--- config.mk ---
export PLATFORM = asap7
export DESIGN_NAME = traffic_light_monitor
export DESIGN_NICKNAME = d
export VERILOG_FILES = /design/src/rtl/traffic_light_monitor.sv
export SDC_FILE = /design/constraint.sdc
export NUM_CORES = 1
export LEC_CHECK = 0
export BUFFER_PORTS_ARGS = -buffer_cell BUFx3_ASAP7_75t_R
export CAP_MARGIN = 20
export CORE_ASPECT_RATIO = 0.8
export CORE_UTILIZATION = 65
export CORNER = BC
export CTS_CLUSTER_SIZE = 20
export DETAILED_ROUTE_END_ITERATION = 8
export PLACE_DENSITY_LB_ADDON = 0.05
export SETUP_SLACK_MARGIN = 5.0
export SYNTH_ARGS = -nofsm -noshare
export SYNTH_HDL_FRONTEND = slang
export SYNTH_SLANG_ARGS = --single-unit
--- constraint.sdc ---
# times in ps, capacitances in fF
create_clock -name clk -period 855 [get_ports clk]
set_clock_uncertainty 15 [all_clocks]
set_input_delay 42.75 -clock clk [delete_from_list [all_inputs] [get_ports clk]]
set_output_delay 42.75 -clock clk [all_outputs]
set_load 1 [all_outputs]
--- src/rtl/traffic_light_monitor.sv ---
// traffic_light_monitor: passive safety monitor for a Traffic_Light controller.
//
// Ports:
//   clk        in   rising-edge clock for all state
//   rst        in   synchronous active-high reset (bus ignored, X tolerated)
//   carew      in   a car is waiting on the east-west road
//   lights     in   [5:3] = NS {G,Y,R}, [2:0] = EW {G,Y,R}
//   phase      out  decoded phase of the previous sample (0=GNS,1=YNS,2=GEW,3=YEW)
//   phase_vld  out  previous sample was one of the four legal encodings
//   err        out  sticky violation flag
//   err_code   out  code of the first violation (0 = none)
//   ew_grants  out  saturating count of YNS->GEW entries
//
// Violation codes: 1 illegal encoding, 2 illegal transition, 3 dwell rule,
// 4 east-west starvation, 5 first sample after reset not GNS. When several
// fire on one sample the lowest code is reported. After the first violation
// the monitor halts: the decode keeps tracking, everything else freezes.
module traffic_light_monitor #(
  parameter int YEL_CYC  = 1,
  parameter int GEW_MAX  = 1,
  parameter int MAX_WAIT = 4,
  parameter int CW       = 8
) (
  input  logic          clk,
  input  logic          rst,
  input  logic          carew,
  input  logic [5:0]    lights,
  output logic [1:0]    phase,
  output logic          phase_vld,
  output logic          err,
  output logic [2:0]    err_code,
  output logic [CW-1:0] ew_grants
);

  localparam int DW = 16;
  localparam logic [DW-1:0] CNT_MAX   = {DW{1'b1}};
  localparam logic [DW-1:0] CNT_ONE   = {{(DW-1){1'b0}}, 1'b1};
  localparam logic [DW-1:0] YEL_W     = DW'(YEL_CYC);
  localparam logic [DW-1:0] GEW_W     = DW'(GEW_MAX);
  localparam logic [DW-1:0] WAIT_W    = DW'(MAX_WAIT);
  localparam logic [CW-1:0] GRANT_MAX = {CW{1'b1}};
  localparam logic [CW-1:0] GRANT_ONE = {{(CW-1){1'b0}}, 1'b1};

  localparam logic [5:0] ENC_GNS = 6'b100001;
  localparam logic [5:0] ENC_YNS = 6'b010001;
  localparam logic [5:0] ENC_GEW = 6'b001100;
  localparam logic [5:0] ENC_YEW = 6'b001010;

  typedef enum logic [2:0] {
    ST_INIT = 3'd0,
    ST_GNS  = 3'd1,
    ST_YNS  = 3'd2,
    ST_GEW  = 3'd3,
    ST_YEW  = 3'd4,
    ST_HALT = 3'd5
  } state_t;

  // Counters saturate so a long legal green can never wrap into a false dwell hit.
  function automatic logic [DW-1:0] sat_inc(input logic [DW-1:0] v);
    if (v == CNT_MAX) begin
      sat_inc = v;
    end else begin
      sat_inc = v + CNT_ONE;
    end
  endfunction

  state_t          state_q, state_d, dec_state;
  logic [DW-1:0]   dwell_q, dwell_d, wait_q, wait_d;
  logic [DW-1:0]   run_next, wait_next;
  logic [1:0]      phase_q, phase_d, dec_phase;
  logic            phase_vld_q, phase_vld_d, dec_vld;
  logic            err_q, err_d;
  logic [2:0]      err_code_q, err_code_d, first_code;
  logic [CW-1:0]   ew_grants_q, ew_grants_d;
  logic            same, prev_yel, trans_ok;
  logic [4:0]      viol;

  // Decode the bus; case equality so X/Z never matches a legal phase.
  always_comb begin
    dec_vld   = 1'b1;
    dec_phase = 2'd0;
    dec_state = ST_HALT;
    if (lights === ENC_GNS) begin
      dec_phase = 2'd0;
      dec_state = ST_GNS;
    end else if (lights === ENC_YNS) begin
      dec_phase = 2'd1;
      dec_state = ST_YNS;
    end else if (lights === ENC_GEW) begin
      dec_phase = 2'd2;
      dec_state = ST_GEW;
    end else if (lights === ENC_YEW) begin
      dec_phase = 2'd3;
      dec_state = ST_YEW;
    end else begin
      dec_vld   = 1'b0;
      dec_phase = 2'd0;
      dec_state = ST_HALT;
    end
  end

  // Legal successor table: hold, or advance one step round the cycle.
  always_comb begin
    trans_ok = 1'b0;
    case (state_q)
      ST_GNS:  trans_ok = (dec_state == ST_GNS) || (dec_state == ST_YNS);
      ST_YNS:  trans_ok = (dec_state == ST_YNS) || (dec_state == ST_GEW);
      ST_GEW:  trans_ok = (dec_state == ST_GEW) || (dec_state == ST_YEW);
      ST_YEW:  trans_ok = (dec_state == ST_YEW) || (dec_state == ST_GNS);
      default: trans_ok = 1'b0;
    endcase
  end

  // Evaluate every rule against this sample and pick the lowest firing code.
  always_comb begin
    same     = (dec_state == state_q);
    prev_yel = (state_q == ST_YNS) || (state_q == ST_YEW);
    run_next = same ? sat_inc(dwell_q) : CNT_ONE;
    if ((dec_state == ST_GNS) && carew) begin
      wait_next = sat_inc(wait_q);
    end else begin
      wait_next = {DW{1'b0}};
    end

    viol    = 5'b00000;
    viol[0] = !dec_vld;
    if (dec_vld && (state_q == ST_INIT)) begin
      viol[4] = (dec_state != ST_GNS);
    end else if (dec_vld) begin
      viol[1] = !trans_ok;
      // Yellow must last exactly YEL_CYC: flag on exit if short, or on the
      // first over-long sample if held.
      viol[2] = (prev_yel && (same ? (run_next > YEL_W) : (dwell_q != YEL_W))) ||
                ((dec_state == ST_GEW) && (run_next > GEW_W));
      viol[3] = (dec_state == ST_GNS) && (wait_next > WAIT_W);
    end else begin
      viol[4:1] = 4'b0000;
    end

    if (viol[0]) begin
      first_code = 3'd1;
    end else if (viol[1]) begin
      first_code = 3'd2;
    end else if (viol[2]) begin
      first_code = 3'd3;
    end else if (viol[3]) begin
      first_code = 3'd4;
    end else if (viol[4]) begin
      first_code = 3'd5;
    end else begin
      first_code = 3'd0;
    end
  end

  // Next state: decode always tracks; checking state freezes once halted.
  always_comb begin
    state_d     = state_q;
    dwell_d     = dwell_q;
    wait_d      = wait_q;
    err_d       = err_q;
    err_code_d  = err_code_q;
    ew_grants_d = ew_grants_q;
    phase_d     = dec_phase;
    phase_vld_d = dec_vld;
    if (state_q == ST_HALT) begin
      state_d = ST_HALT;
    end else if (first_code != 3'd0) begin
      err_d      = 1'b1;
      err_code_d = first_code;
      state_d    = ST_HALT;
    end else begin
      state_d = dec_state;
      dwell_d = run_next;
      wait_d  = wait_next;
      if ((state_q == ST_YNS) && (dec_state == ST_GEW) && (ew_grants_q != GRANT_MAX)) begin
        ew_grants_d = ew_grants_q + GRANT_ONE;
      end else begin
        ew_grants_d = ew_grants_q;
      end
    end
  end

  // State and output registers with synchronous reset.
  always_ff @(posedge clk) begin
    if (rst) begin
      state_q     <= ST_INIT;
      dwell_q     <= {DW{1'b0}};
      wait_q      <= {DW{1'b0}};
      phase_q     <= 2'd0;
      phase_vld_q <= 1'b0;
      err_q       <= 1'b0;
      err_code_q  <= 3'd0;
      ew_grants_q <= {CW{1'b0}};
    end else begin
      state_q     <= state_d;
      dwell_q     <= dwell_d;
      wait_q      <= wait_d;
      phase_q     <= phase_d;
      phase_vld_q <= phase_vld_d;
      err_q       <= err_d;
      err_code_q  <= err_code_d;
      ew_grants_q <= ew_grants_d;
    end
  end

  assign phase     = phase_q;
  assign phase_vld = phase_vld_q;
  assign err       = err_q;
  assign err_code  = err_code_q;
  assign ew_grants = ew_grants_q;

endmodule

* Word level (Yosys, flattened, before mapping)
Cells that the tools add are included.
** Word-level totals
- Output and inout port bits :: 15
- RAM bits :: 0
- Input bits :: 9
- Bits in latches :: 0
- Bits in read-only memories :: 0
- Flip-flop bits (word level) :: 50
- Word-level logic and storage cells :: 85
- Memories kept :: 0
** Cells by class
- Eq/ne operators :: 19
- Magnitude comparators :: 2
- Add/subtract/negate cells :: 3
- Multipliers :: 0
- Divide/modulo/power cells :: 0
- Multiplexer cells :: 27
- Shifts and indexed selects :: 0
- Reductions and logical operators :: 22
- Bitwise gates (word level) :: 2
** Operators with widths (count)
- $mux W16 :: 4
- $mux W3 :: 12
- $add A16 B1 Y16 const B :: 2
- $eq A16 B16 Y1 const B :: 2
- $gt A16 B1 Y1 const B :: 1
- $gt A16 B3 Y1 const B :: 1
- $ne A16 B1 Y1 const B :: 1
- $eq A3 B2 Y1 const B :: 4
- $eqx A6 B4 Y1 const B :: 2
- $eq A3 B3 Y1 const B :: 3
- $add A8 B1 Y8 const B :: 1
- $mux W1 :: 8
- $ne A8 B8 Y1 const B :: 1
- $logic_and A1 B1 Y1 :: 7
- $eq A3 B1 Y1 const B :: 2
- $eqx A6 B5 Y1 const B :: 1
- $eqx A6 B6 Y1 const B :: 1
- $logic_or A1 B1 Y1 :: 6
- $reduce_or A3 Y1 :: 2
- $mux W2 :: 2
- $pmux W1 S4 :: 1
- $reduce_and A2 Y1 :: 2
- $eq A3 B3 Y1 :: 1
- $logic_not A3 Y1 :: 1
- 6 further kinds :: 7

* Depth between registers and ports, before layout
Gate-level depths: netlist of run 1.
- Word-level depth :: 20
- Depth in mapped cells :: 13

* Least setup slack after synthesis of run 1
No wires, ideal clock.
- Path kind :: register to register
- From :: reg dwell_q[1]
- To :: reg dwell_q[13]
- Library setup time :: 15.1 ps
- Arrival :: 320.6 ps
- Data required time :: 824.9 ps
- Buffers on the path :: 3
- Slack :: 504.4 ps
- Stages on the path, launching flop included :: 13
- Path through :: DFFHQNx1 -> OR4x1 -> BUFx6f -> OR3x1 -> BUFx6f -> OR5x1 -> AOI22x1 -> AND4x1 -> AO211x2 -> AND2x4 -> BUFx3 -> AND5x1 -> OA21x2
** On the way
- Word-level cells in the longest chain between the ends :: 15
** Ends and longest elaborated chain
- from (decl) :: line 68 : logic [DW-1:0] dwell_q, dwell_d, wait_q, wait_d;
- from (signal assigned) :: line 187 : dwell_q <= {DW{1'b0}};
- from (signal assigned) :: line 196 : dwell_q <= dwell_d;
- $add A16 B1 Y16 / $eq A16 B16 Y1 (equally long branches) :: line 63, 60
- $mux W16 :: line 60 : if (v == CNT_MAX) begin
- $mux W16 :: line 118 : run_next = same ? sat_inc(dwell_q) : CNT_ONE;
- $gt A16 B1 Y1 :: line 133, 134
- $mux W1 :: line 133 : viol[2] = (prev_yel && (same ? (run_next > YEL_W) : (dwell_q != YEL_W))) ||
- $logic_and A1 B1 Y1 :: line 133
- $logic_or A1 B1 Y1 :: line 133
- $mux W3 :: line 129 : end else if (dec_vld) begin
- $mux W3 :: line 127 : if (dec_vld && (state_q == ST_INIT)) begin
- $mux W3 :: line 144 : end else if (viol[2]) begin
- $mux W3 :: line 142 : end else if (viol[1]) begin
- $mux W3 :: line 140 : if (viol[0]) begin
- $reduce_bool A3 Y1 :: line 167 : end else if (first_code != 3'd0) begin
- $not A1 Y1 (no line)
- $reduce_and A2 Y1 (no line)
Several ways; a longest one is shown, not always the timed one.
A chain may end at the register's enable or synchronous reset.

* Final worst setup path of run 1
- From :: reg wait_q[3]
- To :: reg ew_grants_q[0], in the netlist ew_grants[0]
** On the way
- Word-level cells in the longest chain between the ends :: 14
** Ends and longest elaborated chain
- from (decl) :: line 68
- from (signal assigned) :: line 188 : wait_q <= {DW{1'b0}};
- from (signal assigned) :: line 197 : wait_q <= wait_d;
- $add A16 B1 Y16 / $eq A16 B16 Y1 (equally long branches) :: line 63, 60
- $mux W16 (*) :: line 60
- $mux W16 (*) :: line 119 : if ((dec_state == ST_GNS) && carew) begin
- $gt A16 B3 Y1 (*) :: line 135 : viol[3] = (dec_state == ST_GNS) && (wait_next > WAIT_W);
- $logic_and A1 B1 Y1 (*) :: line 135
- $mux W3 (*) :: line 129
- $mux W3 (*) :: line 127
- $mux W3 (*) :: line 146 : end else if (viol[3]) begin
- $mux W3 (*) :: line 144
- $mux W3 (*) :: line 142
- $mux W3 (*) :: line 140
- $reduce_bool A3 Y1 (*) :: line 167
- $not A1 Y1 (no line) (*)
- $reduce_and A3 Y1 (no line) (*)
- to (signal assigned) :: line 193 : ew_grants_q <= {CW{1'b0}};
- to (signal assigned) :: line 202 : ew_grants_q <= ew_grants_d;
- to (decl) :: line 74 : logic [CW-1:0] ew_grants_q, ew_grants_d;
Mark *: on every way between the ends. The rest lies on a longest branch, timed or not.

==> run metrics, run 1 <==
status=finished clean; Reg clk slew, reported paths=around 38 ps; Post-Syn Instances=440; Final Hold Viols=0; min-delay worst type=in -> reg; PwrDens=between 3000 and 4000 nW/µm²; Setup CP Type=reg -> reg; yosys warns=1; Critical Path Sink Type=flip-flop; worst skew pair latency=approximately 45 ps; wire length per cell=2.09 µm; final setup fails=0; CTS tree=done; DP HPWL=approximately 720 µm; M2 usage=between 20 and 30%; Port-buffer cells=23; # DRC=0; GRT Total Usage=about 11%; largest area contributor in the netlist=DFFHQNx1; share of layout cells above drive strength 1=between 20% and 30%; antenna cells=0; M4 global-route usage=~2.6%; MaxCap Viol Count=0; mean post-synth cell area=0.120 µm²; core area=about 78 µm²; Peak Freq=around 2200 MHz; die width=12.1 µm; post-CTS setup buffers=0; Initial Util=slightly below 70%; area grow syn2layout=4.82%; Final period util=52.4%; fin crit period=about 450 ps; grt total ovfl=0; count leader, synth=INVx1; synthesis-stage register bit count=50; Post-synth top cells=53 x INVx1, 50 x DFFHQNx1, 39 x OR3x1; GPL Wtd Cong=between 0.5 and 0.6; Worst Tran Pin Value=~180 ps; first-pass GRT wire length=roughly 1.7 mm; Yosys top cell area share=27.7%; DRT iter0 DRCs=82; main area contributors after synthesis=DFFHQNx1 28%, OR3x1 6.5%, AO21x1 4.7%, INVx1 4.4%, AND3x1 3.8%; Syn Std Cell Area=roughly 53 µm²; Post-CTS Hold Buffers=0; via count=between 4000 and 5000; Pleak=34.6 nW; routed wire length=roughly 1.0 mm; Die ar.=121 µm²; crit-path cells=OR5x1 -> OR3x1 -> OR2x2 -> XNOR2x2 -> AO21x1 -> AND5x1 -> AO22x1 -> NAND2x1 -> OA211x2; DR pass1 iterations=3; Slew HR=about 44%; # rows=29; CTS sink cnt=50; WP data required=between 800 and 900 ps; cts bufs inserted=5; M3 Use GR=20.6%; largest buffer count on any clock path=2; setup repair after global routing missed its margin=false; slowest stage delay, CP=83 ps; number of routed nets with antenna violations=0; switching share of power=approximately a quarter; crit path DAT=~470 ps; sequential power share=a little over half; Clock power frac=a little under two fifths; vias in the first global route=about 3700; Fill cells=around 430; sequential-to-total area share from yosys stat=around 28%; Combinational Power Share=between 10 and 15%; Crit path max-delay family=simple AND/OR/NAND/NOR gates; Slew Limit Fails=0; maximum vdd drop=between 1.5 and 2 mV; io pins=24; nets=~450; cell internal pwr=~0.00013 W; vias per inst=8.30; chip height=between 10 and 15 µm; Switch Pwr=between 0.00004 and 0.00005 W; htree depth=2; Distinct cells, synth=34; prevailing post-synth register cell=DFFHQNx1; largest fanout on the critical path=33; worst path bufs/invs=0; pin count of the biggest net entering global routing=36; Syn Nets=about 450; GRT busiest layer=M2; ys async rst share=0%; Crit-path slowest cell=AO22x1; critical path launch point type=flip-flop; cts repair resizes=0; clk root buf=BUFx2; hold slack=between 10 and 15 ps; setup TNS=0 ps
metal layers:
metal | share of wire, % | wire length (µm)
M3 | 48 | 499
M7 | 0 | 0
M6 | 0 | 0
M5 | 1.4 | 15
M2 | 39 | 408
M4 | 12 | 123
cell families (layout without fill, tap and decap cells):
family / after synthesis / count (layout) / share of synthesized area [%]
AND/OR/NAND/NOR: 184 / 184 / 33.2
AO/OA/AOI/OAI: 117 / 117 / 27.6
buffers and inverters: 80 / 84 / 8.78
flip-flops: 50 / 50 / 27.7
XOR/XNOR: 9 / 9 / 2.74
area by class of cell:
cell class	instances	area (µm²)	area share, %
Clock buffer	7	1.04	1.88
Clock inverter	1	0.102	0.185
Inverter	53	2.32	4.20
Multi-Input combinational cell	310	33.4	60.6
Sequential cell	50	14.6	26.4
Tap cell	58	1.69	3.06
Timing Repair Buffer	23	2.01	3.65
stage by stage:
stage | cells | instance area (µm²) | setup WS, ps | power (W) | util [%]
after floorplan | 440 | 52.6 | 504 | 0.000111 | -
after global placement | 494 | 54.0 | 423 | 0.000114 | 69.1
after detailed placement | 494 | 54.0 | 414 | 0.000114 | 69.1
after CTS | 502 | 55.2 | 413 | 0.000176 | 70.5
after global routing | 502 | 55.2 | 399 | 0.000180 | 70.5
final | 502 | 55.2 | 407 | 0.000176 | 70.5
final timing paths:
kind | from | slack (ps) | to | cells past startpoint
max | wait_q[3]$_SDFFE_PP0P_ | 407 | ew_grants[0]$_SDFFE_PP0P_ | 9
min | rst | 14 | dwell_q[5]$_SDFFE_PP0P_ | 2
max reg2reg | wait_q[3]$_SDFFE_PP0P_ | 407 | ew_grants[0]$_SDFFE_PP0P_ | 9
min reg2reg | err$_SDFFE_PP0P_ | 23 | err$_SDFFE_PP0P_ | 1
placed cells by master, fill, tap and decap left out, drive strengths merged, types with 4 or more instances in the layout:
| cell type | netlist | final |
|---|---|---|
| AND2 | 13 | 13 |
| AND3 | 23 | 23 |
| AND4 | 14 | 14 |
| AND5 | 10 | 10 |
| AO21 | 28 | 28 |
| AO22 | 4 | 4 |
| AO33 | 6 | 6 |
| AOI21 | 13 | 13 |
| AOI211 | 8 | 8 |
| AOI221 | 6 | 6 |
| BUF | 27 | 30 |
| DFFHQN | 50 | 50 |
| INV | 53 | 54 |
| NAND2 | 17 | 17 |
| NOR2 | 20 | 20 |
| OA21 | 14 | 14 |
| OA211 | 12 | 12 |
| OAI21 | 17 | 17 |
| OR2 | 16 | 16 |
| OR3 | 39 | 39 |
| OR4 | 19 | 19 |
| OR5 | 10 | 10 |
| XNOR2 | 9 | 9 |
flip-flops by register name (all words and copies together), names as in the netlist:
| name | count |
|---|---|
| phase | 2 |
| err | 1 |
| state_q | 3 |
| ew_grants | 8 |
| err_code | 3 |
| wait_q | 16 |
| phase_vld | 1 |
| dwell_q | 16 |
power by group through the flow:
stage | clock, W | combinational (W) | sequential [W]
after detailed placement | 0 | 0.0000191 | 0.0000950
after floorplan | 0 | 0.0000169 | 0.0000942
after global placement | 0 | 0.0000189 | 0.0000950
final | 0.0000654 | 0.0000192 | 0.0000918
after CTS | 0.0000654 | 0.0000192 | 0.0000917
after global routing | 0.0000678 | 0.0000201 | 0.0000919
(Power assumes the default switching activity.)
==> run 2, diff against run 1 <==
Settings changed: CORE_UTILIZATION 65 to 56.
Clock period 855 ps to 405 ps, I/O delays scaled along.
==> run 2 against run 1 <==
Against the previous run: flip-flop and latch count did not move; sequential power is 110% higher; largest cell class unchanged; combinational power increased by 120%; total power increased by 120%; maximum frequency grew 22%; largest power group unchanged; cell count increased by 3.8%; routed wire length is 4.2% higher; highest routed layer unchanged.
==> run metrics, run 2 (synthesis results as in run 1) <==
status=finished clean; via count=about 4100; nets=between 400 and 500; placement-stage worst setup slack=39.2 ps; Final period util=approximately 90%; CTS tree=done; Worst Tran Pin Value=~150 ps; worst skew pair latency=~45 ps; vias per inst=7.95; share of layout cells above drive strength 1=between 20% and 30%; clk root buf=BUFx4; maximum vdd drop=4.28 mV; DRT M2 WL=459 µm; Slew Limit Fails=0; Most Frequent Cell on Critical Path=OR3x1; r2r startpoint=dwell_q[1]$_SDFFE_PP0P_; core area=90.4 µm²; chip height=about 11 µm; area grow syn2layout=7.73%; Port-buffer cells=23; Hold Path End=phase[1]$_SDFF_PP0_; Critical Path Sink Type=flip-flop; Reg area=~15 µm²; largest fanout on the critical path=23; pin count of the biggest net entering global routing=36; DP HPWL=just under 800 µm; io pins=24; crit path DAT=around 390 ps; PwrDens=between 6000 and 7000 nW/µm²; most common cell after layout, fill and taps aside=INVx1; slowest stage delay, CP=~53 ps; R2R setup slack=roughly 37 ps; vias in the first global route=roughly 3700; GPL Wtd Cong=0.547; routed wire length=around 1.1 mm; largest buffer count on any clock path=2; CTS sink cnt=50; Setup CP Type=reg -> reg; hold path depth=4; Crit-path slowest cell=DFFHQNx1; antenna cells=0; DR pass1 iterations=3; Peak Freq=approximately 2700 MHz; Die ar.=~140 µm²; Pleak=between 30 and 40 nW; # rows=31; Final Hold Viols=0; setup TNS=0 ps; htree depth=2; Non-Filler Instances=~520; Setup WS post-layout=about 37 ps; critical path launch point type=flip-flop; cts bufs inserted=5; Cell Count Post-Placement=roughly 510; wire length on M3=roughly 520 µm; wire length per cell=roughly 2.1 µm; area of the multi-input gates=33.4 µm²; Reg clk slew, reported paths=around 22 ps; number of routed nets with antenna violations=0; DRT iter0 DRCs=109; Worst R2R End=ew_grants[7]$_SDFFE_PP0P_; Fill cells=~520; routed wl M4=roughly 100 µm; first-pass GRT wire length=1.79 mm; GRT Total Usage=9.93%; # DRC=0; min-delay worst type=in -> reg; fin crit period=between 300 and 400 ps; Slew HR=52.7%; setup repair after global routing missed its margin=false; die width=12.8 µm; MaxCap Viol Count=0; reg2reg path depth=10; grt total ovfl=0; commonest cells after routing, fill and taps aside=53 x INVx1, 50 x DFFHQNx1, 39 x OR3x1, 34 x BUFx3, 28 x AO21x1; Hold Crit Start=lights[0]; crit-path cells=OR4x1 -> OR3x1 -> OR3x1 -> XNOR2x2 -> AND4x1 -> AO211x2 -> AND2x4 -> BUFx3 -> AND5x1 -> OA21x2; final setup fails=0; WP data required=roughly 430 ps; Initial Util=58.2%
==> run 2: cell count changes in the layout (fill, tap and decap cells not counted) <==
cell / delta
BUFx2: -1
BUFx3: +11
BUFx4f: +1
BUFx4: +5
INVx5: -1
==> run 2: where the power goes <==
group	switching [W]	leakage, nW	internal [W]	total [W]
clock network	0.0000654	1.15	0.0000851	0.000150
logic	0.0000250	27.0	0.0000179	0.0000429
registers	0.00000413	8.19	0.000188	0.000193
==> run 2: critical path, delay by kind of cell, from the launching register on <==
family                 cells  cell delay [ps]
AND/OR/NAND/NOR            6              192
flip-flops                 1               53
AO/OA/AOI/OAI              2               45
buffers and inverters      1               26
XOR/XNOR                   1               24
==> run 2: layout make-up <==
class	instances	share of cell area, %
clock buffer	8	2.29
inverter	53	4.09
multi-input combinational	310	59.0
sequential	50	25.7
tap	62	3.19
timing repair buffer	38	5.76
==> run 2: worst max path at each step <==
stage | start | to | slack [ps] | depth (start not counted)
after floorplan | dwell_q[1]$_SDFFE_PP0P_ | dwell_q[13]$_SDFFE_PP0P_ | 54 | 12
after global placement | wait_q[3]$_SDFFE_PP0P_ | dwell_q[13]$_SDFFE_PP0P_ | 43 | 10
after detailed placement | dwell_q[1]$_SDFFE_PP0P_ | ew_grants[7]$_SDFFE_PP0P_ | 39 | 10
after CTS | dwell_q[1]$_SDFFE_PP0P_ | ew_grants[7]$_SDFFE_PP0P_ | 42 | 10
after global routing | dwell_q[1]$_SDFFE_PP0P_ | ew_grants[7]$_SDFFE_PP0P_ | 29 | 10
final | dwell_q[1]$_SDFFE_PP0P_ | ew_grants[7]$_SDFFE_PP0P_ | 37 | 10
==> run 2: stage by stage <==
stage / hold WS, ps / util [%] / total power [W] / area (µm²)
3_5_place_dp: 21.9 / 61.0 / 0.000242 / 55.1
4_1_cts: 1.22 / 62.7 / 0.000387 / 56.7
5_1_grt: 2.72 / 62.7 / 0.000394 / 56.7
3_3_place_gp: 21.3 / 61.0 / 0.000242 / 55.1
6_report: 1.86 / 62.7 / 0.000386 / 56.7
2_1_floorplan: 20.4 / - / 0.000235 / 52.6
==> run 2: routing by layer <==
metal / global-route usage, % / up-vias / share of wire, %
M1: - / 1649 / -
M2: 24.9 / 2260 / 42
M3: 19.0 / 213 / 48
M4: 2.82 / 19 / 9.2
M5: 1.48 / 0 / 1.0
M6: 0 / 0 / 0
M7: 0 / - / 0
==> run 2: repair_timing <==
action / 4_1_cts / 5_1_grt
endpoints found under the hold margin: 18 / 0
gates resized for setup: 0 / 0
setup buffers: 0 / 0
hold buffers: 4 / 0
==> run 3, diff against run 2 <==
Settings changed: ABC_AREA set to 1, CAP_MARGIN 20 to 30.
==> run 3 against run 2 <==
Against the previous run: sequential share of layout area fell by 3.6 points; synthesized cell count rose by 20%; largest cell class unchanged; non-clock buffer count fell by 10; critical path depth rose by 7.
==> run metrics, run 3 <==
DP HPWL=785 µm; Reg clk slew, reported paths=23 ps; grt total ovfl=0; Post-Syn Instances=roughly 530; sequential power share=between 40% and 50%; Die ar.=between 150 and 200 µm²; post-CTS setup buffers=0; die width=13.8 µm; GPL Wtd Cong=0.542; Fill cells=roughly 600; Peak Freq=2660 MHz; CTS sink cnt=50; Slew Limit Fails=0; switching share of power=between 20% and 30%; nets=551; Post-synth top cells=94 x NOR2x1, 66 x INVx1, 50 x DFFHQNx1; htree depth=2; Final period util=~93%; largest area contributor in the netlist=DFFHQNx1; status=finished clean; most common cell after layout, fill and taps aside=NOR2x1; yosys warns=1; PwrDens=6230 nW/µm²; fin crit period=between 300 and 400 ps; mean post-synth cell area=0.118 µm²; Port-buffer cells=23; pin count of the biggest net entering global routing=approximately 40; setup TNS=0 ps; crit path DAT=around 400 ps; fin area=66.0 µm²; routed wire length=1.03 mm; DR pass1 iterations=3; Switch Pwr=0.000121 W; critical path launch point type=flip-flop; main area contributors after synthesis=DFFHQNx1 23%, NOR2x1 13%, AOI21x1 8.2%, OAI21x1 8.0%, NAND3x1 7.5%; area of the multi-input gates=42.5 µm²; first-pass GRT wire length=1.76 mm; ys async rst share=0%; Pleak=roughly 41 nW; setup repair after global routing missed its margin=false; Worst Tran Pin Value=between 100 and 150 ps; Post-CTS Hold Buffers=1; clk root buf=BUFx4; # rows=34; Setup CP Type=reg -> reg; area grow syn2layout=5.89%; share of layout cells above drive strength 1=23.2%; Setup WS post-layout=just under 30 ps; final setup fails=0; prevailing post-synth register cell=DFFHQNx1; Initial Util=between 50 and 60%; wire length on M3=roughly 470 µm; Slew HR=57.2%; worst skew pair latency=45 ps; WP data required=around 420 ps; Layout Utilization=61.4%; MaxCap Viol Count=0; antenna cells=0; vias in the first global route=about 3800; wire length per cell=roughly 1.7 µm; Clock power frac=31.4%; commonest cells after routing, fill and taps aside=94 x NOR2x1, 66 x INVx1, 50 x DFFHQNx1, 44 x AOI21x1, 43 x OAI21x1; Syn Std Cell Area=62.3 µm²; Critical Path Sink Type=flip-flop; Area after DPL=approximately 65 µm²; number of routed nets with antenna violations=0; maximum vdd drop=a little under 2 mV; Combinational Power Share=about 19%; GRT Total Usage=8.24%; cts bufs inserted=5; Final Hold Viols=0; DRT M2 WL=approximately 480 µm; Syn Nets=between 500 and 600; cell internal pwr=around 0.00029 W; cts repair resizes=0; DRT iter0 DRCs=77; Distinct cells, synth=28; chip height=around 11 µm; Yosys top cell area share=a little under a quarter; count leader, synth=NOR2x1; sequential-to-total area share from yosys stat=a little under a quarter; synthesis-stage register bit count=50; # DRC=0; min-delay worst type=in -> reg; placement-stage worst setup slack=31.9 ps; routed wl M4=63 µm; core area=around 110 µm²; Reg area=between 10 and 15 µm²; via count=~4100; vias per inst=approximately 6.8; largest buffer count on any clock path=2; io pins=24; CTS tree=done; largest fanout on the critical path=40; hold slack=4.24 ps
[run 3: power by group through the flow]
stage | clock network, W | logic (W) | registers, W
3_5_place_dp | 0 | 0.0000798 | 0.000210
5_1_grt | 0.000137 | 0.0000838 | 0.000203
2_1_floorplan | 0 | 0.0000720 | 0.000208
6_report | 0.000129 | 0.0000799 | 0.000202
3_3_place_gp | 0 | 0.0000794 | 0.000210
4_1_cts | 0.000132 | 0.0000803 | 0.000202
[run 3: worst paths after layout]
kind | from | to | slack, ps | cells after the start
worst max register to register | dwell_q[1]$_SDFFE_PP0P_ | dwell_q[13]$_SDFFE_PP0P_ | 29 | 17
worst min-delay path | rst | ew_grants[1]$_SDFFE_PP0P_ | 4 | 3
worst max-delay path | dwell_q[1]$_SDFFE_PP0P_ | dwell_q[13]$_SDFFE_PP0P_ | 29 | 17
worst min register to register | wait_q[12]$_SDFFE_PP0P_ | wait_q[12]$_SDFFE_PP0P_ | 22 | 1
[run 3: stage by stage]
stage                     total power [W]  instances
after CTS                        0.000414        611
after floorplan                  0.000280        527
after global placement           0.000289        602
final                            0.000411        611
after global routing             0.000424        611
after detailed placement         0.000289        602
[run 3: layout make-up]
class	instances	area share (%)
Multi-Input combinational cell	383	64.3
Sequential cell	50	22.1
Inverter	74	5.12
Timing Repair Buffer	28	3.87
Tap cell	68	3.00
Clock buffer	7	1.48
Clock inverter	1	0.110
[run 3: critical path: stages, from the launching register on]
cell and delay (ps):
DFFHQNx1 55, NOR2x2 20, NAND2x2 19, NOR2x2 17, NAND2x2 17, NOR2x2 20
NOR2x1 16, XOR2x2 26, AOI21x1 10, NOR2x1 14, NAND2x2 14, INVx2 6
AOI21x1 17, NOR2x2 14, NAND3x2 13, BUFx6f 29, OAI21x1 13, AOI21x1 13
[run 3: cell families after synthesis]
family | share of synthesized area, %
AND/OR/NAND/NOR | 39.4
flip-flops | 23.4
AO/OA/AOI/OAI | 25.6
buffers and inverters | 8.49
XOR/XNOR | 3.09
[run 3: per-layer routing]
metal / track usage, % / part of all wire [%]
M7: 0 / 0
M6: 0 / 0
M5: 1.67 / 1.6
M4: 2.09 / 6.1
M3: 14.5 / 45
M2: 21.9 / 47
